Note: the PDK is modified. The flow below ran on ASAP7 with modified .lib files, in which the cells' delays, pin capacitances and power were randomly rescaled. The results are therefore not those of the original ASAP7. The other PDK files (.lef, .gds, wire RC) are unchanged.

[src/rtl/count_event_logger_pkg.sv]
// Shared types for the count event logger: event classes and wrap counter width.
package cnt_evt_pkg;

   typedef enum logic [2:0] {
      STEP_UP = 3'd0,
      STEP_DN = 3'd1,
      WRAP_UP = 3'd2,
      WRAP_DN = 3'd3,
      JUMP    = 3'd4
   } evt_type_e;

   localparam int WRAP_CNT_W = 8;

   // Packed record layout for a counter observed at the default 4-bit width.
   typedef struct packed {
      evt_type_e  etype;
      logic [3:0] cnt;
      logic       dir;
   } evt_rec4_t;

   function automatic logic is_wrap(evt_type_e t);
      return (t == WRAP_UP) || (t == WRAP_DN);
   endfunction

endpackage

[src/rtl/count_event_logger_if.sv]
// Valid/ready event record port between the logger and its consumer.
interface count_event_logger_if
   import cnt_evt_pkg::*;
#(
   parameter int WIDTH = 4
);
   logic             evt_valid;
   logic             evt_ready;
   evt_type_e        evt_type;
   logic [WIDTH-1:0] evt_count;
   logic             evt_dir;

   modport master (output evt_valid, evt_type, evt_count, evt_dir, input evt_ready);
   modport slave  (input evt_valid, evt_type, evt_count, evt_dir, output evt_ready);
endinterface

[src/rtl/count_event_logger_fifo.sv]
// First-word-fall-through FIFO; head data reads as zero while empty.
module evt_fifo #(
   parameter int W     = 8,
   parameter int DEPTH = 4
) (
   input  logic         clk,
   input  logic         rst,
   input  logic         push,
   input  logic [W-1:0] push_data,
   input  logic         pop,
   output logic [W-1:0] pop_data,
   output logic         full,
   output logic         empty
);
   localparam int AW = $clog2(DEPTH);

   logic [W-1:0] mem [DEPTH];
   logic [AW:0]  wr_ptr;
   logic [AW:0]  rd_ptr;
   logic         push_ok;
   logic         pop_ok;

   assign empty    = (wr_ptr == rd_ptr);
   assign full     = (wr_ptr[AW] != rd_ptr[AW]) && (wr_ptr[AW-1:0] == rd_ptr[AW-1:0]);
   assign pop_ok   = pop && !empty;
   // A full FIFO still takes a push when the head leaves on the same edge.
   assign push_ok  = push && (!full || pop_ok);
   assign pop_data = empty ? '0 : mem[rd_ptr[AW-1:0]];

   always_ff @(posedge clk) begin
      if (!rst) begin
         wr_ptr <= '0;
         rd_ptr <= '0;
      end else begin
         if (push_ok) begin
            wr_ptr <= wr_ptr + 1'b1;
         end
         if (pop_ok) begin
            rd_ptr <= rd_ptr + 1'b1;
         end
      end
   end

   always_ff @(posedge clk) begin
      if (push_ok) begin
         mem[wr_ptr[AW-1:0]] <= push_data;
      end
   end
endmodule

[src/rtl/count_event_logger.sv]
// Watches an up/down counter, classifies every change and queues one record per change.
//
//   state | meaning
//   INIT  | after reset; first sample loads prev_count, no event
//   RUN   | every change of count is classified and pushed
module count_event_logger
   import cnt_evt_pkg::*;
#(
   parameter int WIDTH      = 4,
   parameter int MAX_COUNT  = 6,
   parameter int FIFO_DEPTH = 4
) (
   input  logic                  clk,
   input  logic                  rst,
   input  logic [WIDTH-1:0]      count,
   input  logic                  updown,
   count_event_logger_if.master  evt,
   output logic [WRAP_CNT_W-1:0] wrap_cnt,
   output logic                  overflow
);
   typedef enum logic {INIT, RUN} state_e;

   typedef struct packed {
      evt_type_e        etype;
      logic [WIDTH-1:0] cnt;
      logic             dir;
   } evt_rec_t;

   localparam int REC_W = $bits(evt_rec_t);
   localparam logic [WIDTH-1:0] MAX_C = WIDTH'(MAX_COUNT);

   state_e           state;
   state_e           state_nxt;
   logic [WIDTH-1:0] prev_count;
   evt_type_e        cls;
   logic             push;
   logic             pop;
   logic             full;
   logic             empty;
   evt_rec_t         rec_in;
   evt_rec_t         head;
   logic [REC_W-1:0] head_bits;

   always_comb begin
      cls = JUMP;
      if (prev_count == MAX_C && count == '0) begin
         cls = WRAP_UP;
      end else if (prev_count == '0 && count == MAX_C) begin
         cls = WRAP_DN;
      end else if (count == prev_count + WIDTH'(1)) begin
         cls = STEP_UP;
      end else if (count == prev_count - WIDTH'(1)) begin
         cls = STEP_DN;
      end
   end

   always_ff @(posedge clk) begin
      if (!rst) begin
         state      <= INIT;
         prev_count <= '0;
      end else begin
         state      <= state_nxt;
         prev_count <= count;
      end
   end

   always_comb begin
      state_nxt = state;
      push      = 1'b0;
      case (state)
         INIT: state_nxt = RUN;
         RUN:  push      = (count != prev_count);
         default: state_nxt = INIT;
      endcase
   end

   assign rec_in = '{etype: cls, cnt: count, dir: updown};
   assign pop    = !empty && evt.evt_ready;

   evt_fifo #(
      .W     (REC_W),
      .DEPTH (FIFO_DEPTH)
   ) u_fifo (
      .clk       (clk),
      .rst       (rst),
      .push      (push),
      .push_data (rec_in),
      .pop       (pop),
      .pop_data  (head_bits),
      .full      (full),
      .empty     (empty)
   );

   assign head          = evt_rec_t'(head_bits);
   assign evt.evt_valid = !empty;
   assign evt.evt_type  = head.etype;
   assign evt.evt_count = head.cnt;
   assign evt.evt_dir   = head.dir;

   // Wraps count even when the record itself is dropped.
   always_ff @(posedge clk) begin
      if (!rst) begin
         wrap_cnt <= '0;
         overflow <= 1'b0;
      end else begin
         if (push && is_wrap(cls) && wrap_cnt != '1) begin
            wrap_cnt <= wrap_cnt + 1'b1;
         end
         if (push && full && !pop) begin
            overflow <= 1'b1;
         end
      end
   end
endmodule

[src/flat_wrapper.sv]
// flat-port wrapper written by rule: the top's interface ports become plain ports
module count_event_logger_flat import cnt_evt_pkg::*;
#(
   parameter int WIDTH      = 4,
   parameter int MAX_COUNT  = 6,
   parameter int FIFO_DEPTH = 4
)
  (clk, rst, count, updown, wrap_cnt, overflow, evt_evt_valid, evt_evt_type, evt_evt_count, evt_evt_dir, evt_evt_ready);
  count_event_logger_if #(.WIDTH(WIDTH)) evt_i ();
  input  logic clk;
  input  logic rst;
  input  logic [WIDTH-1:0] count;
  input  logic updown;
  output logic [WRAP_CNT_W-1:0] wrap_cnt;
  output logic overflow;
  output wire logic [$bits(evt_i.evt_valid)-1:0] evt_evt_valid;
  output wire logic [$bits(evt_i.evt_type)-1:0] evt_evt_type;
  output wire logic [$bits(evt_i.evt_count)-1:0] evt_evt_count;
  output wire logic [$bits(evt_i.evt_dir)-1:0] evt_evt_dir;
  input wire logic [$bits(evt_i.evt_ready)-1:0] evt_evt_ready;
  assign evt_evt_valid = evt_i.evt_valid;
  assign evt_evt_type = evt_i.evt_type;
  assign evt_evt_count = evt_i.evt_count;
  assign evt_evt_dir = evt_i.evt_dir;
  assign evt_i.evt_ready = evt_evt_ready;
  count_event_logger #(.WIDTH(WIDTH), .MAX_COUNT(MAX_COUNT), .FIFO_DEPTH(FIFO_DEPTH)) u_core (.clk(clk), .rst(rst), .count(count), .updown(updown), .evt(evt_i), .wrap_cnt(wrap_cnt), .overflow(overflow));
endmodule
[config.mk]
export PLATFORM = asap7
export DESIGN_NAME = count_event_logger_flat
export DESIGN_NICKNAME = d
export VERILOG_FILES = /design/src/rtl/count_event_logger_pkg.sv /design/src/rtl/count_event_logger_if.sv /design/src/rtl/count_event_logger_fifo.sv /design/src/rtl/count_event_logger.sv /design/src/flat_wrapper.sv
export SDC_FILE = /design/constraint.sdc
export NUM_CORES = 1
export LEC_CHECK = 0
export ABC_AREA = 1
export BUFFER_PORTS_ARGS = -buffer_cell BUFx2_ASAP7_75t_R
export CORE_ASPECT_RATIO = 0.6
export CORE_MARGIN = 0.75
export CORE_UTILIZATION = 60
export CORNER = WC
export CTS_CLUSTER_SIZE = 12
export DETAILED_ROUTE_END_ITERATION = 6
export PLACE_DENSITY = 0.81
export REMOVE_ABC_BUFFERS = 1
export SLEW_MARGIN = 40
export SYNTH_ARGS = -nofsm -noshare
export SYNTH_HDL_FRONTEND = slang
export SYNTH_SLANG_ARGS = --single-unit
export WC_NLDM_LIB_FILES = /design/modified/asap7sc7p5t_AO_RVT_SS_nldm_211120.lib /design/modified/asap7sc7p5t_INVBUF_RVT_SS_nldm_220122.lib /design/modified/asap7sc7p5t_OA_RVT_SS_nldm_211120.lib /design/modified/asap7sc7p5t_SIMPLE_RVT_SS_nldm_211120.lib /design/modified/asap7sc7p5t_SEQ_RVT_SS_nldm_220123.lib
[constraint.sdc]
# times in ps, capacitances in fF
create_clock -name clk -period 610 [get_ports clk]
set_input_delay 91.5 -clock clk [delete_from_list [all_inputs] [get_ports clk]]
set_output_delay 91.5 -clock clk [all_outputs]
set_load 0.5 [all_outputs]
[asap7_excerpts/config.mk]
# From asap7/config.mk (excerpt)
# The design's config.mk overrides what is set with ?=.
export DONT_USE_CELLS          = *x1p*_ASAP7* *xp*_ASAP7*
export DONT_USE_CELLS          += SDF* ICG*
export MIN_ROUTING_LAYER       ?= M2
export MIN_CLK_ROUTING_LAYER   ?= M4
export MAX_ROUTING_LAYER       ?= M7
[asap7_excerpts/tech.lef]
# From asap7/lef/asap7_tech_1x_201209.lef (excerpt)
LAYER M2
  TYPE ROUTING ;
  DIRECTION HORIZONTAL ;
  WIDTH 0.018 ;
  PITCH 0.045 0.036 ;
END M2
LAYER M3
  TYPE ROUTING ;
  DIRECTION VERTICAL ;
  PITCH 0.036 ;
  WIDTH 0.018 ;
END M3
LAYER M4
  TYPE ROUTING ;
  DIRECTION HORIZONTAL ;
  PITCH 0.048 ;
  WIDTH 0.024 ;
END M4
LAYER M5
  TYPE ROUTING ;
  DIRECTION VERTICAL ;
  PITCH 0.048 ;
  WIDTH 0.024 ;
END M5
LAYER M6
  TYPE ROUTING ;
  DIRECTION HORIZONTAL ;
  PITCH 0.064 ;
  WIDTH 0.032 ;
END M6
LAYER M7
  TYPE ROUTING ;
  DIRECTION VERTICAL ;
  PITCH 0.064 ;
  WIDTH 0.032 ;
  TYPE ROUTING ;
  DIRECTION VERTICAL ;
END M7
# From asap7/lef/asap7sc7p5t_28_R_1x_220121a.lef (excerpt)
SITE asap7sc7p5t
  CLASS CORE ;
  SIZE 0.054 BY 0.270 ;
END asap7sc7p5t
[asap7_excerpts/setRC.tcl]
# From asap7/setRC.tcl (excerpt)
# Resistance in kohm and capacitance in fF, per um of wire. Final timing uses extracted values instead.
set_layer_rc -layer M2 -resistance 4.62311E-02 -capacitance 1.84542E-01
set_layer_rc -layer M3 -resistance 3.63251E-02 -capacitance 1.53955E-01
set_layer_rc -layer M4 -resistance 2.03083E-02 -capacitance 1.89434E-01
set_layer_rc -layer M5 -resistance 1.93005E-02 -capacitance 1.71593E-01
set_layer_rc -layer M6 -resistance 1.18619E-02 -capacitance 1.76146E-01
set_layer_rc -layer M7 -resistance 1.25311E-02 -capacitance 1.47030E-01
set_wire_rc -signal -resistance 3.23151E-02 -capacitance 1.73323E-01
set_wire_rc -clock -resistance 5.13971E-02 -capacitance 1.44549E-01
[asap7_excerpts/modified/cells.lib]
/* modified .lib: these are not the original PDK's values */
/* Excerpt of the modified library that the flow read. Cells: for some kinds of gate, the type with
   the most instances after synthesis (run 1). It also covers part of the worst setup path after
   synthesis (run 1). Some of that path's arcs have their delay table, with only the index points
   near the path's slews and loads. Of an arc's conditions, only those that set its delay on the
   path are kept. Further tables are examples, with their first few index points only. All files
   have the units and conditions of the first. Other cells, attributes and tables are omitted. */
/* /design/modified/asap7sc7p5t_AO_RVT_SS_nldm_211120.lib (modified) */
library (asap7sc7p5t_AO_RVT_SS_nldm_211120) {
  delay_model : table_lookup;
  capacitive_load_unit (1,ff);
  leakage_power_unit : "1pW";
  time_unit : "1ps";
  voltage_unit : "1V";
  nom_voltage : 0.63;
  lu_table_template (delay_template_7x7_x1) {
    variable_1 : input_net_transition;
    variable_2 : total_output_net_capacitance;
  }
  power_lut_template (power_template_7x7_x1) {
    variable_1 : input_transition_time;
    variable_2 : total_output_net_capacitance;
  }
  cell (AO21x1_ASAP7_75t_R) {
    area : 0.08748;
    pin (Y) {
      direction : output;
      function : "(A1 * A2) + (B)";
      max_capacitance : 46.08;
      timing () {
        related_pin : "A1";
        timing_sense : positive_unate;
        timing_type : combinational;
        cell_fall (delay_template_7x7_x1) {
          index_1 ("20, 40");
          index_2 ("0.72, 1.44");
          values ( \
            "33.6116, 38.1803", \
            "39.5395, 44.1369" \
          );
        }
      }
    }
    pin (A1) {
      direction : input;
      capacitance : 0.519651;
      rise_capacitance : 0.519651;
      fall_capacitance : 0.512131;
    }
    pin (A2) {
      direction : input;
      capacitance : 0.533535;
      rise_capacitance : 0.533294;
      fall_capacitance : 0.533535;
    }
    pin (B) {
      direction : input;
      capacitance : 0.534432;
      rise_capacitance : 0.530594;
      fall_capacitance : 0.534432;
    }
  }
  cell (AOI21x1_ASAP7_75t_R) {
    area : 0.11664;
    leakage_power () {
      value : 4105.91;
    }
    pin (Y) {
      direction : output;
      function : "(!A1 * !B) + (!A2 * !B)";
      max_capacitance : 23.04;
      internal_power () {
        related_pin : "B";
        when : "(!A1 * !A2)";
        rise_power (power_template_7x7_x1) {
          index_1 ("5, 10");
          index_2 ("0.36, 0.72, 1.44");
          values ( \
            "0.214698, 0.217327, 0.219884", \
            "0.210998, 0.212392, 0.216011" \
          );
        }
      }
    }
    pin (A1) {
      direction : input;
      capacitance : 1.03974;
      rise_capacitance : 1.03102;
      fall_capacitance : 1.03974;
    }
    pin (A2) {
      direction : input;
      capacitance : 0.894206;
      rise_capacitance : 0.894206;
      fall_capacitance : 0.891934;
    }
    pin (B) {
      direction : input;
      capacitance : 1.07701;
      rise_capacitance : 1.07701;
      fall_capacitance : 1.07488;
    }
  }
}
/* /design/modified/asap7sc7p5t_INVBUF_RVT_SS_nldm_220122.lib (modified) */
library (asap7sc7p5t_INVBUF_RVT_SS_nldm_211120) {
  lu_table_template (delay_template_7x7_x1) {
    variable_1 : input_net_transition;
    variable_2 : total_output_net_capacitance;
  }
  cell (BUFx2_ASAP7_75t_R) {
    area : 0.0729;
    leakage_power () {
      value : 3187.17;
    }
    pin (Y) {
      direction : output;
      function : "A";
      max_capacitance : 92.16;
    }
    pin (A) {
      direction : input;
      capacitance : 0.54702;
      rise_capacitance : 0.54702;
      fall_capacitance : 0.546885;
    }
  }
  cell (BUFx6f_ASAP7_75t_R) {
    area : 0.1458;
    pin (Y) {
      direction : output;
      function : "A";
      max_capacitance : 184.32;
      timing () {
        related_pin : "A";
        timing_sense : positive_unate;
        timing_type : combinational;
        cell_fall (delay_template_7x7_x1) {
          index_1 ("20, 40, 80");
          index_2 ("2.88, 5.76, 11.52");
          values ( \
            "45.2289, 50.5422, 59.4058", \
            "56.0314, 61.381, 70.1982", \
            "71.9385, 77.6904, 87.0336" \
          );
        }
      }
    }
    pin (A) {
      direction : input;
      capacitance : 1.20878;
      rise_capacitance : 1.20878;
      fall_capacitance : 1.20746;
    }
  }
  cell (INVx1_ASAP7_75t_R) {
    area : 0.04374;
    leakage_power () {
      value : 2001.26;
    }
    pin (Y) {
      direction : output;
      function : "!A";
      max_capacitance : 46.08;
    }
    pin (A) {
      direction : input;
      capacitance : 0.572978;
      rise_capacitance : 0.572978;
      fall_capacitance : 0.572331;
    }
  }
  cell (INVx3_ASAP7_75t_R) {
    area : 0.0729;
    pin (Y) {
      direction : output;
      function : "!A";
      max_capacitance : 92.16;
      timing () {
        related_pin : "A";
        timing_sense : negative_unate;
        timing_type : combinational;
        cell_rise (delay_template_7x7_x1) {
          index_1 ("40, 80");
          index_2 ("2.88, 5.76, 11.52");
          values ( \
            "33.69, 46.0028, 65.3186", \
            "44.6221, 62.013, 87.1944" \
          );
        }
      }
    }
    pin (A) {
      direction : input;
      capacitance : 1.62575;
      rise_capacitance : 1.62575;
      fall_capacitance : 1.6234;
    }
  }
}
/* /design/modified/asap7sc7p5t_OA_RVT_SS_nldm_211120.lib (modified) */
library (asap7sc7p5t_OA_RVT_SS_nldm_211120) {
  lu_table_template (delay_template_7x7_x1) {
    variable_1 : input_net_transition;
    variable_2 : total_output_net_capacitance;
  }
  power_lut_template (power_template_7x7_x1) {
    variable_1 : input_transition_time;
    variable_2 : total_output_net_capacitance;
  }
  cell (OAI21x1_ASAP7_75t_R) {
    area : 0.11664;
    leakage_power () {
      value : 2787.45;
    }
    pin (Y) {
      direction : output;
      function : "(!A1 * !A2) + (!B)";
      max_capacitance : 46.08;
      timing () {
        related_pin : "B";
        timing_sense : negative_unate;
        timing_type : combinational;
        when : "(!A1 * A2)";
        cell_rise (delay_template_7x7_x1) {
          index_1 ("20, 40");
          index_2 ("0.72, 1.44, 2.88");
          values ( \
            "13.5208, 16.5815, 21.5361", \
            "17.8479, 22.1225, 28.7396" \
          );
        }
      }
      internal_power () {
        related_pin : "B";
        when : "(!A1 * A2)";
        rise_power (power_template_7x7_x1) {
          index_1 ("5, 10, 20");
          index_2 ("0.72, 1.44, 2.88");
          values ( \
            "0.348819, 0.353184, 0.357014", \
            "0.342619, 0.346974, 0.353149", \
            "0.334258, 0.340124, 0.344239" \
          );
        }
      }
    }
    pin (A1) {
      direction : input;
      capacitance : 1.08993;
      rise_capacitance : 1.08993;
      fall_capacitance : 1.07959;
    }
    pin (A2) {
      direction : input;
      capacitance : 0.926829;
      rise_capacitance : 0.926829;
      fall_capacitance : 0.924849;
    }
    pin (B) {
      direction : input;
      capacitance : 1.23761;
      rise_capacitance : 1.23664;
      fall_capacitance : 1.23761;
    }
  }
}
/* /design/modified/asap7sc7p5t_SIMPLE_RVT_SS_nldm_211120.lib (modified) */
library (asap7sc7p5t_SIMPLE_RVT_SS_nldm_211120) {
  lu_table_template (delay_template_7x7_x1) {
    variable_1 : input_net_transition;
    variable_2 : total_output_net_capacitance;
  }
  cell (AND2x2_ASAP7_75t_R) {
    area : 0.08748;
    leakage_power () {
      value : 4900.86;
    }
    pin (Y) {
      direction : output;
      function : "(A * B)";
      max_capacitance : 92.16;
      timing () {
        related_pin : "A";
        timing_sense : positive_unate;
        timing_type : combinational;
        cell_rise (delay_template_7x7_x1) {
          index_1 ("5, 10");
          index_2 ("1.44, 2.88, 5.76");
          values ( \
            "35.4145, 42.5155, 55.0225", \
            "37.1991, 44.2966, 56.8124" \
          );
        }
      }
    }
    pin (A) {
      direction : input;
      capacitance : 0.469871;
      rise_capacitance : 0.469871;
      fall_capacitance : 0.459012;
    }
    pin (B) {
      direction : input;
      capacitance : 0.514907;
      rise_capacitance : 0.514382;
      fall_capacitance : 0.514907;
    }
  }
  cell (NAND2x1_ASAP7_75t_R) {
    area : 0.08748;
    leakage_power () {
      value : 1927.61;
    }
    pin (Y) {
      direction : output;
      function : "(!A) + (!B)";
      max_capacitance : 46.08;
    }
    pin (A) {
      direction : input;
      capacitance : 0.91565;
      rise_capacitance : 0.91565;
      fall_capacitance : 0.883496;
    }
    pin (B) {
      direction : input;
      capacitance : 0.9152;
      rise_capacitance : 0.915108;
      fall_capacitance : 0.9152;
    }
  }
  cell (NAND2x2_ASAP7_75t_R) {
    area : 0.1458;
    pin (Y) {
      direction : output;
      function : "(!A) + (!B)";
      max_capacitance : 92.16;
      timing () {
        related_pin : "B";
        timing_sense : negative_unate;
        timing_type : combinational;
        cell_fall (delay_template_7x7_x1) {
          index_1 ("40, 80, 160");
          index_2 ("2.88, 5.76");
          values ( \
            "28.8056, 38.7368", \
            "37.5454, 51.1316", \
            "48.2346, 67.2675" \
          );
        }
      }
    }
    pin (A) {
      direction : input;
      capacitance : 1.77331;
      rise_capacitance : 1.77331;
      fall_capacitance : 1.71303;
    }
    pin (B) {
      direction : input;
      capacitance : 1.89184;
      rise_capacitance : 1.89184;
      fall_capacitance : 1.88955;
    }
  }
  cell (NOR2x1_ASAP7_75t_R) {
    area : 0.08748;
    leakage_power () {
      value : 2853.84;
    }
    pin (Y) {
      direction : output;
      function : "(!A * !B)";
      max_capacitance : 46.08;
    }
    pin (A) {
      direction : input;
      capacitance : 1.25987;
      rise_capacitance : 1.22354;
      fall_capacitance : 1.25987;
    }
    pin (B) {
      direction : input;
      capacitance : 1.28058;
      rise_capacitance : 1.28058;
      fall_capacitance : 1.27827;
    }
  }
  cell (NOR2x2_ASAP7_75t_R) {
    area : 0.1458;
    pin (Y) {
      direction : output;
      function : "(!A * !B)";
      max_capacitance : 92.16;
      timing () {
        related_pin : "A";
        timing_sense : negative_unate;
        timing_type : combinational;
        cell_rise (delay_template_7x7_x1) {
          index_1 ("20, 40");
          index_2 ("2.88, 5.76");
          values ( \
            "30.4933, 42.857", \
            "36.6073, 49.7432" \
          );
        }
      }
    }
    pin (A) {
      direction : input;
      capacitance : 2.42557;
      rise_capacitance : 2.35644;
      fall_capacitance : 2.42557;
    }
    pin (B) {
      direction : input;
      capacitance : 2.58247;
      rise_capacitance : 2.58247;
      fall_capacitance : 2.5791;
    }
  }
  cell (OR4x1_ASAP7_75t_R) {
    area : 0.10206;
    leakage_power () {
      value : 2158.87;
    }
    pin (Y) {
      direction : output;
      function : "(A) + (B) + (C) + (D)";
      max_capacitance : 46.08;
      timing () {
        related_pin : "A";
        timing_sense : positive_unate;
        timing_type : combinational;
        cell_rise (delay_template_7x7_x1) {
          index_1 ("5, 10, 20");
          index_2 ("0.72, 1.44");
          values ( \
            "19.9132, 24.954", \
            "21.849, 26.8907", \
            "25.5014, 30.5536" \
          );
        }
      }
    }
    pin (A) {
      direction : input;
      capacitance : 0.736804;
      rise_capacitance : 0.736804;
      fall_capacitance : 0.733056;
    }
    pin (B) {
      direction : input;
      capacitance : 0.67814;
      rise_capacitance : 0.66963;
      fall_capacitance : 0.67814;
    }
    pin (C) {
      direction : input;
      capacitance : 0.672784;
      rise_capacitance : 0.66227;
      fall_capacitance : 0.672784;
    }
    pin (D) {
      direction : input;
      capacitance : 0.698178;
      rise_capacitance : 0.685337;
      fall_capacitance : 0.698178;
    }
  }
  cell (XOR2x2_ASAP7_75t_R) {
    area : 0.16038;
    leakage_power () {
      value : 9775.84;
    }
    pin (Y) {
      direction : output;
      function : "(A * !B) + (!A * B)";
      max_capacitance : 92.16;
      timing () {
        related_pin : "B";
        timing_sense : positive_unate;
        timing_type : combinational;
        when : "!A";
        cell_fall (delay_template_7x7_x1) {
          index_1 ("10, 20, 40, 80");
          index_2 ("1.44, 2.88");
          values ( \
            "42.6522, 48.3858", \
            "45.1056, 50.8402", \
            "50.2827, 56.0322", \
            "59.2052, 65.0594" \
          );
        }
      }
    }
    pin (A) {
      direction : input;
      capacitance : 1.15227;
      rise_capacitance : 1.06557;
      fall_capacitance : 1.15227;
    }
    pin (B) {
      direction : input;
      capacitance : 1.22557;
      rise_capacitance : 1.22557;
      fall_capacitance : 1.21469;
    }
  }
}
/* /design/modified/asap7sc7p5t_SEQ_RVT_SS_nldm_220123.lib (modified) */
library (asap7sc7p5t_SEQ_RVT_SS_nldm_220123) {
  lu_table_template (delay_template_7x7) {
    variable_1 : input_net_transition;
    variable_2 : total_output_net_capacitance;
  }
  power_lut_template (passive_power_template_7x1) {
    variable_1 : input_transition_time;
  }
  cell (DFFHQNx1_ASAP7_75t_R) {
    area : 0.2916;
    leakage_power () {
      value : 5037.18;
    }
    pin (QN) {
      direction : output;
      function : "IQN";
      max_capacitance : 46.08;
      timing () {
        related_pin : "CLK";
        timing_sense : non_unate;
        timing_type : rising_edge;
        cell_fall (delay_template_7x7) {
          index_1 ("5, 10");
          index_2 ("0.72, 1.44");
          values ( \
            "65.4961, 73.3889", \
            "67.2184, 75.1071" \
          );
        }
      }
    }
    pin (CLK) {
      direction : input;
      capacitance : 0.477903;
      rise_capacitance : 0.477827;
      fall_capacitance : 0.477903;
      internal_power () {
        when : "(!D * !QN)";
        fall_power (passive_power_template_7x1) {
          index_1 ("5, 10, 20");
          values ( \
            "0.713057, 0.709734, 0.703261" \
          );
        }
      }
    }
    pin (D) {
      direction : input;
      capacitance : 0.561457;
      rise_capacitance : 0.561457;
      fall_capacitance : 0.554963;
    }
    ff (IQN,IQNN) {
      clocked_on : "CLK";
      next_state : "!D";
    }
  }
}
The following results are with the modified .lib, not the original.
## Word level (Yosys, flattened, before mapping)

Memory sizes are Yosys's and may differ from the RTL's. A register that Yosys moved wholly into a read port is not among the register bits.
Index checks and enable logic that the tools add are counted.

- Register bits after elaboration: 20
- Memory bits (writable): 32
- Input port bits: 8
- Output and inout port bits: 18
- Memories kept: 1

- Add/sub/neg operators: 5
- Equality and inequality tests: 11
- Mux-type cells: 11
- Reduce and logical (&&, ||, !) cells: 17

Memories:

| name | depth | width | rd ports | clocked after memory_dff | wr ports | line | source |
|---|---|---|---|---|---|---|---|
| u_core.u_fifo.mem | 4 | 8 | 1 | 1 | 1 | count_event_logger_fifo.sv:17 | `logic [W-1:0] mem [DEPTH];` |

Operators by type and width:

| operator | number |
|---|---|
| 2-to-1 mux 3 bit | 4 |
| logical AND 1 bit | 10 |
| adder 8 x 1 -> 8 bit, second input constant | 1 |
| equality test 4 x 3 -> 1 bit, second input constant | 2 |
| equality test 4 bit | 2 |
| zero test 4 bit | 2 |
| 2-to-1 mux 8 bit | 1 |
| != test 8 bit, second input constant | 1 |
| adder 3 x 1 -> 3 bit, second input constant | 2 |
| equality test 3 x 2 -> 1 bit, second input constant | 2 |
| adder 4 x 1 -> 4 bit, second input constant | 1 |
| 2-to-1 mux 1 bit | 4 |
| 2-to-1 mux 2 bit | 2 |
| != test 4 bit | 1 |
| subtractor 4 x 1 -> 4 bit, second input constant | 1 |
| equality test 3 bit | 1 |
| zero test 1 bit | 3 |
| equality test 2 bit | 1 |
| logical OR 1 bit | 2 |
| != test 1 bit | 1 |

## Depth between registers and ports, before layout

Gate-level depths: netlist (run 1).

- Depth in word-level cells: 10
- Gate-level depth with buffers: 9
- Gate-level depth less buffers: 8

## Hierarchy

From an unflattened synthesis (run 1), not the netlist that was laid out.

- Cell total of the unflattened synthesis: 373
- Area total of the unflattened synthesis: 47.152 um2

Modules (own cells, without submodules):

| module | instances | cells each | area each (um2) | seq. area each (um2) |
|---|---|---|---|---|
| evt_fifo | 1 | 246 | 31.449 | 11.664 |
| count_event_logger | 1 | 127 | 15.703 | 4.082 |

## Worst setup path before layout (run 1)

No wires, ideal clock.

- Kind: reg-to-reg
- Start: register u_core.u_fifo.wr_ptr[1]
- End: memory u_core.u_fifo.mem[1][1]
- Library setup time: 28.4 ps
- Arrival time: 449.1 ps
- Required time: 581.6 ps
- Path slack: 132.5 ps
- Stages on the path, launching flop included: 10
- Buffers on the path: 2
- Cell sequence: DFFHQNx1 -> BUFx6f -> XOR2x2 -> NOR2x2 -> NAND2x2 -> INVx3 -> NOR2x2 -> BUFx6f -> AO21x1 -> OAI21x1

- Longest elaborated chain between the ends: 8
- Elaborated cells between the ends (all ways): 11

Ends and longest elaborated chain:

| element | line | source |
|---|---|---|
| start: declaration | count_event_logger_fifo.sv:18 | `logic [AW:0] wr_ptr;` |
| start signal: assignment | count_event_logger_fifo.sv:36 | `wr_ptr <= wr_ptr + 1'b1;` |
| equality test 3 bit | count_event_logger_fifo.sv:23 | `assign empty = (wr_ptr == rd_ptr);` |
| zero test 1 bit | count_event_logger_fifo.sv:25, count_event_logger.sv:78 |  |
| logical AND 1 bit | count_event_logger.sv:78 | `assign pop = !empty && evt.evt_ready;` |
| logical AND 1 bit | count_event_logger_fifo.sv:25 | `assign pop_ok = pop && !empty;` |
| logical OR 1 bit | count_event_logger_fifo.sv:27 | `assign push_ok = push && (!full \|\| pop_ok);` |
| logical AND 1 bit | count_event_logger_fifo.sv:27 |  |
| 2-to-1 mux 1 bit | count_event_logger_fifo.sv:45 | `if (push_ok) begin` |
| 2-to-1 mux 1 bit (implied by the code) | count_event_logger_fifo.sv:46 | `mem[wr_ptr[AW-1:0]] <= push_data;` |
| end: declaration | count_event_logger_fifo.sv:17 |  |

Several ways; a longest one is shown, not always the timed one.

## Final worst setup path (run 1)

- Start: register u_core.u_fifo.rd_ptr[2]
- End: output port evt_evt_valid

- Longest elaborated chain between the ends: 2

Ends and longest elaborated chain:

| element | line | source |
|---|---|---|
| start: declaration | count_event_logger_fifo.sv:19 | `logic [AW:0] rd_ptr;` |
| start signal: assignment | count_event_logger_fifo.sv:39 | `rd_ptr <= rd_ptr + 1'b1;` |
| equality test 3 bit | count_event_logger_fifo.sv:23 |  |
| zero test 1 bit | count_event_logger.sv:95 | `assign evt.evt_valid = !empty;` |
| end: declaration | flat_wrapper.sv:16 | `output wire logic [$bits(evt_i.evt_valid)-1:0] evt_evt_valid;` |

Every way passes these cells.

## Use of the excerpt's cells after synthesis (run 1)

Cells by type:

| cell type | number | total area (um2) |
|---|---|---|
| AOI21x1 | 57 | 6.648 |
| AO21x1 | 56 | 4.899 |
| DFFHQNx1 | 54 | 15.746 |
| INVx1 | 43 | 1.881 |
| OAI21x1 | 25 | 2.916 |
| AND2x2 | 17 | 1.487 |
| XOR2x2 | 15 | 2.406 |
| NAND2x1 | 15 | 1.312 |
| NOR2x1 | 12 | 1.050 |
| BUFx2 | 6 | 0.437 |
| OR4x1 | 4 | 0.408 |
| BUFx6f | 3 | 0.437 |
| NOR2x2 | 3 | 0.437 |
| INVx3 | 3 | 0.219 |
| NAND2x2 | 1 | 0.146 |
| other types (10) | 25 | 2.610 |
| all cells | 339 | 43.040 |

## Slew, load and delay along the worst setup path after synthesis (run 1)

No wires, ideal clock.

- Kind: reg-to-reg
- Launch clock arrival: 0.0 ps

Arcs:

| cell type | arc | transitions | input transition (ps) | load capacitance (fF) | cell delay (ps) |
|---|---|---|---|---|---|
| DFFHQNx1 | CLK -> QN | rise -> fall | 0.0 | 1.21 | 69.1 |
| BUFx6f | A -> Y | fall -> fall | 35.2 | 4.14 | 55.8 |
| XOR2x2 | B -> Y | fall -> fall | 23.3 | 2.43 | 49.9 |
| NOR2x2 | A -> Y | fall -> rise | 25.0 | 3.69 | 35.6 |
| NAND2x2 | B -> Y | rise -> fall | 47.7 | 4.09 | 35.0 |
| INVx3 | A -> Y | fall -> rise | 40.3 | 3.85 | 37.9 |
| NOR2x2 | B -> Y | rise -> fall | 44.6 | 4.28 | 41.5 |
| BUFx6f | A -> Y | fall -> fall | 65.7 | 5.50 | 71.3 |
| AO21x1 | A1 -> Y | fall -> fall | 29.4 | 1.24 | 39.7 |
| OAI21x1 | B -> Y | fall -> rise | 22.6 | 0.56 | 13.4 |

- Arrival time: 449.1 ps
- Required time: 581.6 ps
- Path slack: 132.5 ps

The following results are with the modified .lib, not the original.
==> results by group, run 1 <==
Drt
  • Drt via density: 6.91
  • Post-route DRC: 0
  • Via count: 2,963
  • WL/cell: 1.82 um
  • Final ANT Viol Nets: 0
  • Routed WL: 782 um
  • Detailed Routing Iterations Pass 1: 3
  • Initial DRC count: 36

Cells and area
  • FF/Latch Area: 15.7 um^2
  • Fill count: 386
  • Syn-to-layout area delta: 11.8%
  • Total Nets Final: 388
  • Multi-input gate area: 23.9 um^2
  • Antenna cells: 0
  • Design Area, Final: 48.1 um^2
  • Share of layout cells above drive strength 1: 0.283
  • Non-Filler Instances: 429

GRT
  • Total congestion overflow: 0
  • Largest net degree at the start of global routing: 17
  • First-pass GRT wire length: 1.27 mm
  • Tot GR Track Use: 0.101
  • Vias in the first global route: 2,748

Worst setup path
  • Critical R2R Capture: u_core.u_fifo.mem[1][6]$_DFFE_PP_
  • Critical path's largest stage delay: 106 ps
  • R2r setup slk: 35 ps
  • Crit-path cells: XOR2x2 > INVx1 > AND2x6 > INVx3 > BUFx2
  • Critical Path End Type: primary output
  • RR Startpoint: u_core.u_fifo.wr_ptr[1]$_SDFFE_PN0P_
  • CP max-delay cell: DFFHQNx1
  • Critical Path AT: 500 ps
  • Critical Path Sink: evt_evt_valid
  • CP Class: flip-flop to primary output
  • Worst-case reg-to-reg path depth: 7
  • CP required: 519 ps
  • Critical path startpoint category: flip-flop
  • Worst-path fanout max: 5
  • Crit path launch: u_core.u_fifo.rd_ptr[2]$_SDFFE_PN0P_

STA
  • Clk_skew: 10.8 ps
  • Max frequency: 1690 MHz
  • Final Hold Fails: 0
  • Final Critical Period: 591 ps
  • Period Utilization, post-route: 0.969
  • Least-Margin Pin Slew: 174 ps
  • Slew Viols, Final: 0
  • Finish-stage setup viols: 0
  • Slew Limit Headroom: 0.456

Placed design
  • Cells after DPL: 409
  • Cell Area, Placed: 45.9 um^2
  • DP HPWL: 566 um
  • I/O Buffers: 25
  • RePlAce Congestion: 0.572

Hold path
  • Hold depth: 2
  • Hold crit path type: input port to flip-flop

Synth
  • Flops & latches, synth: 54
  • Sequential area share after synthesis: 0.366
  • Post-Syn Area: 43.0 um^2
  • Synthesized area per cell: 0.127 um^2
  • Post-Syn Instances: 339
  • Distinct cells, synth: 25
  • Syn. warnings: 1

CTS
  • Max Buffers Root-to-Sink: 2
  • Worst-Skew Late Latency: 146 ps
  • Root Driver: BUFx4
  • Clock sinks: 54
  • Htree depth: 2
  • Reg clk slew, reported paths: 76 ps
  • CTS tree: done
  • Total CTS buffers: 5

Floorplanning
  • Die height: 8.06 um
  • Initial Utilization: 0.609
  • IO Pins: 26
  • Row cnt: 24
  • Core ar.: 70.7 um^2
  • Die area: 100 um^2
  • Die Width: 12.4 um

Pwr
  • VDD IR-drop max: 3.83 mV
  • Pwr Density: 7140 mW/mm^2
  • Static leakage: 1150 nW

Flow run
  • Count of max-cap constraint violations: 0

Status
  • Status: finished, final reports clean
-- stage by stage --
stage | worst slack (ps) | utilization | hold WS, ps | TNS [ps] | power (W)
6_report | 18.9 | 0.680 | 13.3 | 0 | 0.000343
5_1_grt | -0.769 | 0.680 | 4.07 | -0.769 | 0.000353
4_1_cts | 9.00 | 0.670 | 3.33 | 0 | 0.000341
3_5_place_dp | 54.3 | 0.649 | 84.7 | 0 | 0.000289
3_3_place_gp | 61.2 | 0.645 | 82.7 | 0 | 0.000287
2_1_floorplan | 15.6 | - | 76.3 | 0 | 0.000272
-- final cells by class --
cell class / instances / share of cell area
sequential: 54 / 0.327
clock inverter: 1 / 0.00182
multi-input combinational: 223 / 0.496
tap: 48 / 0.0291
clock buffer: 7 / 0.0212
inverter: 52 / 0.0515
timing repair buffer: 44 / 0.0731
-- layer usage --
| layer | global-route usage | part of all wire | vias to the layer above | wire (um) |
|---|---|---|---|---|
| M2 | 0.262 | 0.43 | 1598 | 339 |
| M7 | 0 | 0 | - | 0 |
| M5 | 0.0268 | 0.024 | 0 | 19 |
| M3 | 0.174 | 0.44 | 141 | 345 |
| M4 | 0.0288 | 0.10 | 25 | 78 |
| M1 | - | - | 1199 | - |
| M6 | 0 | 0 | 0 | 0 |
-- sequential cells by signal, indices dropped and copies added (netlist names), named ones only --
signal	flops
u_core.u_fifo.mem	32
u_core.overflow	1
u_core.u_fifo.rd_ptr	3
u_core.u_fifo.wr_ptr	3
u_core.state	1
u_core.wrap_cnt	8
u_core.prev_count	4
-- worst min-delay path by stage --
stage	startpoint	endpoint	slack (ps)
global route	count[1]	u_core.prev_count[1]$_SDFF_PN0_	4
finish	count[0]	u_core.prev_count[0]$_SDFF_PN0_	13
floorplan	rst	u_core.state$_DFF_P_	76
global placement	u_core.wrap_cnt[7]$_SDFFE_PN0P_	u_core.wrap_cnt[7]$_SDFFE_PN0P_	83
CTS	count[3]	u_core.prev_count[3]$_SDFF_PN0_	3
detailed placement	u_core.wrap_cnt[7]$_SDFFE_PN0P_	u_core.wrap_cnt[7]$_SDFFE_PN0P_	85
-- power by group --
part | switching, W | total, W | internal [W]
clock network | 0.0000285 | 0.0000566 | 0.0000281
registers | 0.0000102 | 0.000193 | 0.000182
logic | 0.0000474 | 0.0000940 | 0.0000457
total | 0.0000862 | 0.000343 | 0.000256
-- layout by cell type (no fill, tap or decap), drive strengths merged --
master	Yosys	final
AND2	19	20
AND3	2	2
AO21	56	56
AOI21	57	57
AOI211	2	2
AOI22	1	1
BUF	11	51
DFFHQN	54	54
INV	52	53
NAND2	16	16
NOR2	15	15
OA21	5	5
OAI21	25	25
OR2	1	1
OR3	4	4
OR4	4	4
XOR2	15	15
-- critical path: cells and delay by family, from the launching register on --
kind | cells | cell delay (ps)
buffers and inverters | 3 | 117
DFF | 1 | 106
xor gates and xnor gates | 1 | 55
and+or+nand+nor | 1 | 74
-- kinds of logic (layout without fill, tap and decap cells) --
logic type,after synthesis,count (layout),share of synthesized area
xor gates and xnor gates,15,15,0.0559
DFF,54,54,0.366
AOI/OAI and AO/OA,146,146,0.359
buffers and inverters,63,104,0.0854
and+or+nand+nor,61,62,0.133
-- cells in the mapped netlist --
cell	count	area, um^2
BUFx2	6	0.437
AND2x4	2	0.292
NAND2x1	15	1.31
DFFHQNx1	54	15.7
INVx1	43	1.88
BUFx6f	3	0.437
OAI21x1	25	2.92
AOI211x1	2	0.350
BUFx3	1	0.0875
AOI22x1	1	0.146
OR4x1	4	0.408
INVx3	3	0.219
XOR2x2	15	2.41
OR2x2	1	0.0875
INVx2	6	0.350
OA21x2	5	0.510
NOR2x2	3	0.437
NAND2x2	1	0.146
AND3x1	2	0.175
BUFx12f	1	0.262
AO21x1	56	4.90
AOI21x1	57	6.65
OR3x1	4	0.350
NOR2x1	12	1.05
AND2x2	17	1.49
-- repair_timing --
| action | CTS | global route |
|---|---|---|
| setup buffers | 3 | 4 |
| gates resized for setup | 2 | 2 |
| hold buffers | 2 | 1 |
| cloned | 0 | 1 |
| endpoints found under the hold margin | 2 | 1 |
| pin swaps | 0 | 2 |
| endpoints found under the setup margin | 9 | 9 |
(Power assumes the default switching activity.)
==> inputs of run 2 (changes only) <==
Settings changed: PLACE_DENSITY 0.81 to 0.92.
The following results are with the modified .lib, not the original.
==> run 2 against run 1 <==
Effect of this change: first-iteration DRC count rose by 8.3%; sequential power barely moved; fmax rose by 1.4%; clock power fell by 22%; critical endpoint is now evt_evt_count[0].
==> results by group, run 2 (same netlist as run 1, synthesis figures left out) <==
Cells and area
  • Share of layout cells above drive strength 1: 0.286
  • FF/Latch Area: 15.8 um^2
  • Largest register FFs: 32
  • Antenna cells: 0
  • Commonest non-fill, non-tap cells in the layout: AOI21x1, AO21x1, DFFHQNx1
  • Syn-to-layout area delta: 10.3%
  • Design Area, Final: 47.5 um^2
  • Multi-input gate area: 23.9 um^2
  • Total Nets Final: 385
  • Fill count: 362
  • Most common cell after layout, fill and taps aside: AOI21x1

STA
  • Final Critical Period: 583 ps
  • Slew Limit Headroom: 0.456
  • Slew Viols, Final: 0
  • RSZ-0062 raised after global routing: false
  • Period Utilization, post-route: 0.955
  • Final Hold Fails: 0
  • Clk_skew: 11.6 ps
  • Max frequency: 1720 MHz
  • Final setup TNS: 0 ps
  • Least-Margin Pin Slew: 174 ps
  • Final worst slack: 27.2 ps
  • Finish-stage setup viols: 0

Worst setup path
  • Critical path startpoint category: flip-flop
  • Worst-case reg-to-reg path depth: 7
  • R2r setup slk: 63 ps
  • Critical Path AT: 491 ps
  • Worst-path fanout max: 9
  • Critical Path Sink: evt_evt_count[0]
  • RR Startpoint: u_core.wrap_cnt[0]$_SDFFE_PN0P_
  • Critical Path End Type: primary output
  • CP required: 519 ps
  • Critical R2R Capture: u_core.wrap_cnt[5]$_SDFFE_PN0P_
  • CP Class: flip-flop to primary output

CTS
  • Reg clk slew, reported paths: 70 ps
  • Htree depth: 2
  • Root Driver: BUFx4
  • CTS tree: done
  • Max Buffers Root-to-Sink: 2
  • Total CTS buffers: 5
  • Clock sinks: 54
  • Worst-Skew Late Latency: 147 ps

Status
  • Status: finished, final reports clean

GRT
  • Largest net degree at the start of global routing: 17
  • Vias in the first global route: 2,809
  • Tot GR Track Use: 0.102
  • First-pass GRT wire length: 1.30 mm
  • Total congestion overflow: 0

Floorplanning
  • Initial Utilization: 0.609
  • Core ar.: 70.7 um^2
  • IO Pins: 26
  • Die height: 8.06 um
  • Row cnt: 24
  • Die Width: 12.4 um
  • Die area: 100 um^2

Placed design
  • DP Worst Slack: 53.1 ps
  • Cell Area, Placed: 45.6 um^2
  • DP HPWL: 580 um
  • RePlAce Congestion: 0.573
  • I/O Buffers: 25

Hold path
  • Hold crit path type: input port to flip-flop

Drt
  • Final ANT Viol Nets: 0
  • Post-route DRC: 0
  • Via count: 2,984
  • Initial DRC count: 39
  • Drt via density: 7.00
  • Routed WL: 791 um
  • Detailed Routing Iterations Pass 1: 2
  • WL/cell: 1.86 um

Pwr
  • VDD IR-drop max: 4.19 mV
  • Static leakage: 1130 nW
  • Pwr Density: 6980 mW/mm^2

Flow run
  • Count of max-cap constraint violations: 0
-- run 2: changes by cell type in the layout (fill, tap and decap cells not counted) --
cell / previous run / this run
BUFx24: 1 / 0
BUFx3: 3 / 2
BUFx4f: 0 / 1
BUFx5: 1 / 0
BUFx6f: 3 / 2
DFFHQNx1: 54 / 53
DFFHQNx2: 0 / 1
INVx1: 41 / 39
INVx2: 8 / 9
INVx3: 3 / 5
INVx4: 1 / 0
-- run 2: final cells by class --
class	instances	share of cell area
Inverter	52	0.0531
Multi-Input combinational cell	223	0.502
Clock buffer	7	0.0147
Tap cell	48	0.0295
Clock inverter	1	0.00154
Sequential cell	54	0.332
Timing Repair Buffer	41	0.0666
-- run 2: how the worst min path moves through the flow --
stage / start / endpoint / slack, ps / depth (start not counted)
2_1_floorplan: rst / u_core.state$_DFF_P_ / 76 / 0
3_3_place_gp: u_core.wrap_cnt[7]$_SDFFE_PN0P_ / u_core.wrap_cnt[7]$_SDFFE_PN0P_ / 83 / 1
3_5_place_dp: u_core.wrap_cnt[7]$_SDFFE_PN0P_ / u_core.wrap_cnt[7]$_SDFFE_PN0P_ / 84 / 1
4_1_cts: count[3] / u_core.prev_count[3]$_SDFF_PN0_ / 5 / 2
5_1_grt: count[3] / u_core.prev_count[3]$_SDFF_PN0_ / 2 / 2
6_report: count[3] / u_core.prev_count[3]$_SDFF_PN0_ / 7 / 2
-- run 2: per-stage QoR --
| step | utilization | instances | hold slack (ps) | total power, W |
|---|---|---|---|---|
| global placement | 0.645 | 406 | 82.6 | 0.000286 |
| CTS | 0.662 | 419 | 5.22 | 0.000328 |
| detailed placement | 0.645 | 406 | 84.1 | 0.000289 |
| finish | 0.672 | 426 | 6.96 | 0.000331 |
| floorplan | - | 328 | 76.3 | 0.000272 |
| global route | 0.672 | 426 | 2.39 | 0.000340 |
-- run 2: critical path: stages (launching register included) --
cell      delay (ps)
DFFHQNx2         132
INVx2             75
AO21x1            40
AO21x1            29
AOI21x1           20
BUFx2             48
-- run 2: routing by layer --
metal	track usage	wire length (um)	share of wire
M7	0	0	0
M6	0	0	0
M5	0.0201	13	0.016
M4	0.0301	92	0.12
M3	0.188	365	0.46
M2	0.257	318	0.40
-- run 2: report_power, final --
part           total (W)  switching [W]  leakage (nW)  internal, W
Sequential      0.000193      0.0000108           256     0.000182
Clock          0.0000441      0.0000273          21.7    0.0000167
Combinational  0.0000937      0.0000475           853    0.0000453
Total           0.000331      0.0000856          1130     0.000244
-- run 2: repair_timing --
| action | CTS | global route |
|---|---|---|
| setup buffers | 3 | 4 |
| hold buffers | 2 | 0 |
| resized for setup | 2 | 4 |
| hold endpoints to repair | 2 | 0 |
| cloned | 0 | 1 |
| pin swaps | 0 | 2 |
| endpoints found under the setup margin | 9 | 9 |
==> inputs of run 3 (changes only) <==
--- a/config.mk
+++ b/config.mk
@@ -8,3 +8,2 @@
 export ABC_AREA = 1
-export BUFFER_PORTS_ARGS = -buffer_cell BUFx2_ASAP7_75t_R
 export CORE_ASPECT_RATIO = 0.6
@@ -15,3 +14,4 @@
 export DETAILED_ROUTE_END_ITERATION = 6
-export PLACE_DENSITY = 0.92
+export DONT_BUFFER_PORTS = 1
+export PLACE_DENSITY = 0.89
 export REMOVE_ABC_BUFFERS = 1
==> constraint.sdc (replaced) <==
# times in ps, capacitances in fF
create_clock -name clk -period 720 [get_ports clk]
set_input_delay 216 -clock clk [delete_from_list [all_inputs] [get_ports clk]]
set_output_delay 216 -clock clk [all_outputs]
set_load 0.5 [all_outputs]
The following results are with the modified .lib, not the original.
==> run 3 against run 2 <==
Effect of this change: worst hold slack better by 29 ps; first-iteration DRC count increased by 64%; highest routed layer unchanged; clock power rose by 9.8%; global-route usage shrank 0.32 points; critical path depth is 1 lower.
==> results by group, run 3 (same netlist as run 1, synthesis figures left out) <==
GRT
  • Vias in the first global route: 2,643
  • First-pass GRT wire length: 1.25 mm
  • Total congestion overflow: 0
  • Tot GR Track Use: 0.0984
  • Largest net degree at the start of global routing: 17

Drt
  • Routed WL: 763 um
  • Initial DRC count: 64
  • Detailed Routing Iterations Pass 1: 2
  • Via count: 2,918
  • DR top layer: M5
  • Drt via density: 7.37
  • M4 wire length: 94 um
  • Final ANT Viol Nets: 0
  • Wire length on M3: 360 um
  • Routed M2 length: 292 um
  • Post-route DRC: 0
  • WL/cell: 1.93 um

Flow run
  • Count of max-cap constraint violations: 0

Floorplanning
  • Die Width: 12.4 um
  • Die height: 8.06 um
  • Core ar.: 70.7 um^2
  • Row cnt: 24
  • Die area: 100 um^2
  • Initial Utilization: 0.609
  • IO Pins: 26

STA
  • Clk_skew: 11.0 ps
  • RSZ-0062 raised after global routing: false
  • Final setup TNS: 0 ps
  • Max frequency: 1440 MHz
  • Slew Limit Headroom: 0.451
  • Period Utilization, post-route: 0.964
  • Finish-stage setup viols: 0
  • Final Critical Period: 694 ps
  • Least-Margin Pin Slew: 176 ps
  • Final Hold Fails: 0
  • Slew Viols, Final: 0

Placed design
  • RePlAce Congestion: 0.559
  • DP HPWL: 573 um
  • I/O Buffers: 0

Cells and area
  • Commonest non-fill, non-tap cells in the layout: AOI21x1, AO21x1, DFFHQNx1
  • Share of layout cells above drive strength 1: 0.218
  • Largest register FFs: 32
  • Syn-to-layout area delta: 5.69%
  • Most common cell after layout, fill and taps aside: AOI21x1
  • Antenna cells: 0
  • Total Nets Final: 355

Pwr
  • Pwr Density: 6230 mW/mm^2
  • Static leakage: 1060 nW
  • VDD IR-drop max: 2.65 mV
  • Final total power: 0.000283 W

CTS
  • Max Buffers Root-to-Sink: 2
  • Total CTS buffers: 5
  • Post-CTS setup buffers: 0
  • Reg clk slew, reported paths: 75 ps
  • Root Driver: BUFx4
  • Cts hold-fix bufs: 0
  • CTS tree: done
  • PostCTS Resize Cnt: 1
  • Clock sinks: 54
  • Htree depth: 2
  • Worst-Skew Late Latency: 146 ps

Status
  • Status: finished, final reports clean

Worst setup path
  • Worst-path fanout max: 10
  • Critical Path AT: 478 ps
  • Critical Path End Type: primary output
  • CP Class: flip-flop to primary output
  • RR Startpoint: u_core.u_fifo.wr_ptr[1]$_SDFFE_PN0P_
  • Critical path startpoint category: flip-flop
  • Critical R2R Capture: u_core.u_fifo.mem[3][5]$_DFFE_PP_
  • Worst-case reg-to-reg path depth: 7
  • R2r setup slk: 80 ps
  • CP required: 504 ps

Hold path
  • Hold crit path type: input port to flip-flop
  • Worst Min Path Start: rst
  • Hold endpoint: u_core.state$_DFF_P_
  • Hold depth: 0
==> run 3: final cells by class <==
cell class,instances,area (um^2)
sequential,54,15.7
clock buffer,7,1.06
multi-input combinational,222,23.7
clock inverter,1,0.0729
inverter,52,2.49
tap,48,1.40
timing repair buffer,12,1.04
fill,352,25.2
==> run 3: power by group <==
group / switching (W) / total (W) / internal [W]
sequential: 0.00000935 / 0.000164 / 0.000154
combinational: 0.0000375 / 0.0000709 / 0.0000327
clock: 0.0000237 / 0.0000484 / 0.0000246
==> run 3: worst max-delay path by stage <==
stage	start	endpoint	slack [ps]	cells after the start
after global placement	count[3]	u_core.u_fifo.mem[0][2]$_DFFE_PP_	105	7
after detailed placement	count[3]	u_core.u_fifo.mem[2][1]$_DFFE_PP_	96	7
after CTS	flip-flop	evt_evt_type[0]	2	4
after floorplan	count[3]	u_core.u_fifo.mem[0][7]$_DFFE_PP_	54	6
final	u_core.u_fifo.wr_ptr[0]$_SDFFE_PN0P_	evt_evt_type[2]	26	4
after global routing	flip-flop	evt_evt_count[1]	7	4
==> run 3: worst max-delay path, cell delays in order (launching register included) <==
cell	delay [ps]
DFFHQNx1	117
XOR2x2	75
NOR2x2	37
AND2x4	71
AOI21x1	30
==> run 3: routing by layer <==
| layer | track usage | vias up |
|---|---|---|
| M1 | - | 1132 |
| M2 | 0.241 | 1558 |
| M3 | 0.186 | 204 |
| M4 | 0.0325 | 24 |
| M5 | 0.0193 | 0 |
| M6 | 0 | 0 |
| M7 | 0 | - |
==> run 3: stage by stage <==
| stage | setup slack (ps) | cell area, um^2 | std cells | hold slack (ps) | util |
|---|---|---|---|---|---|
| global route | 7.07 | 45.5 | 396 | 27.7 | 0.644 |
| floorplan | 54.0 | 41.8 | 328 | 79.4 | - |
| global placement | 105 | 43.7 | 382 | 82.8 | 0.619 |
| CTS | 1.91 | 45.1 | 392 | 34.4 | 0.638 |
| detailed placement | 95.6 | 43.9 | 384 | 85.3 | 0.621 |
| finish | 25.9 | 45.5 | 396 | 36.2 | 0.644 |
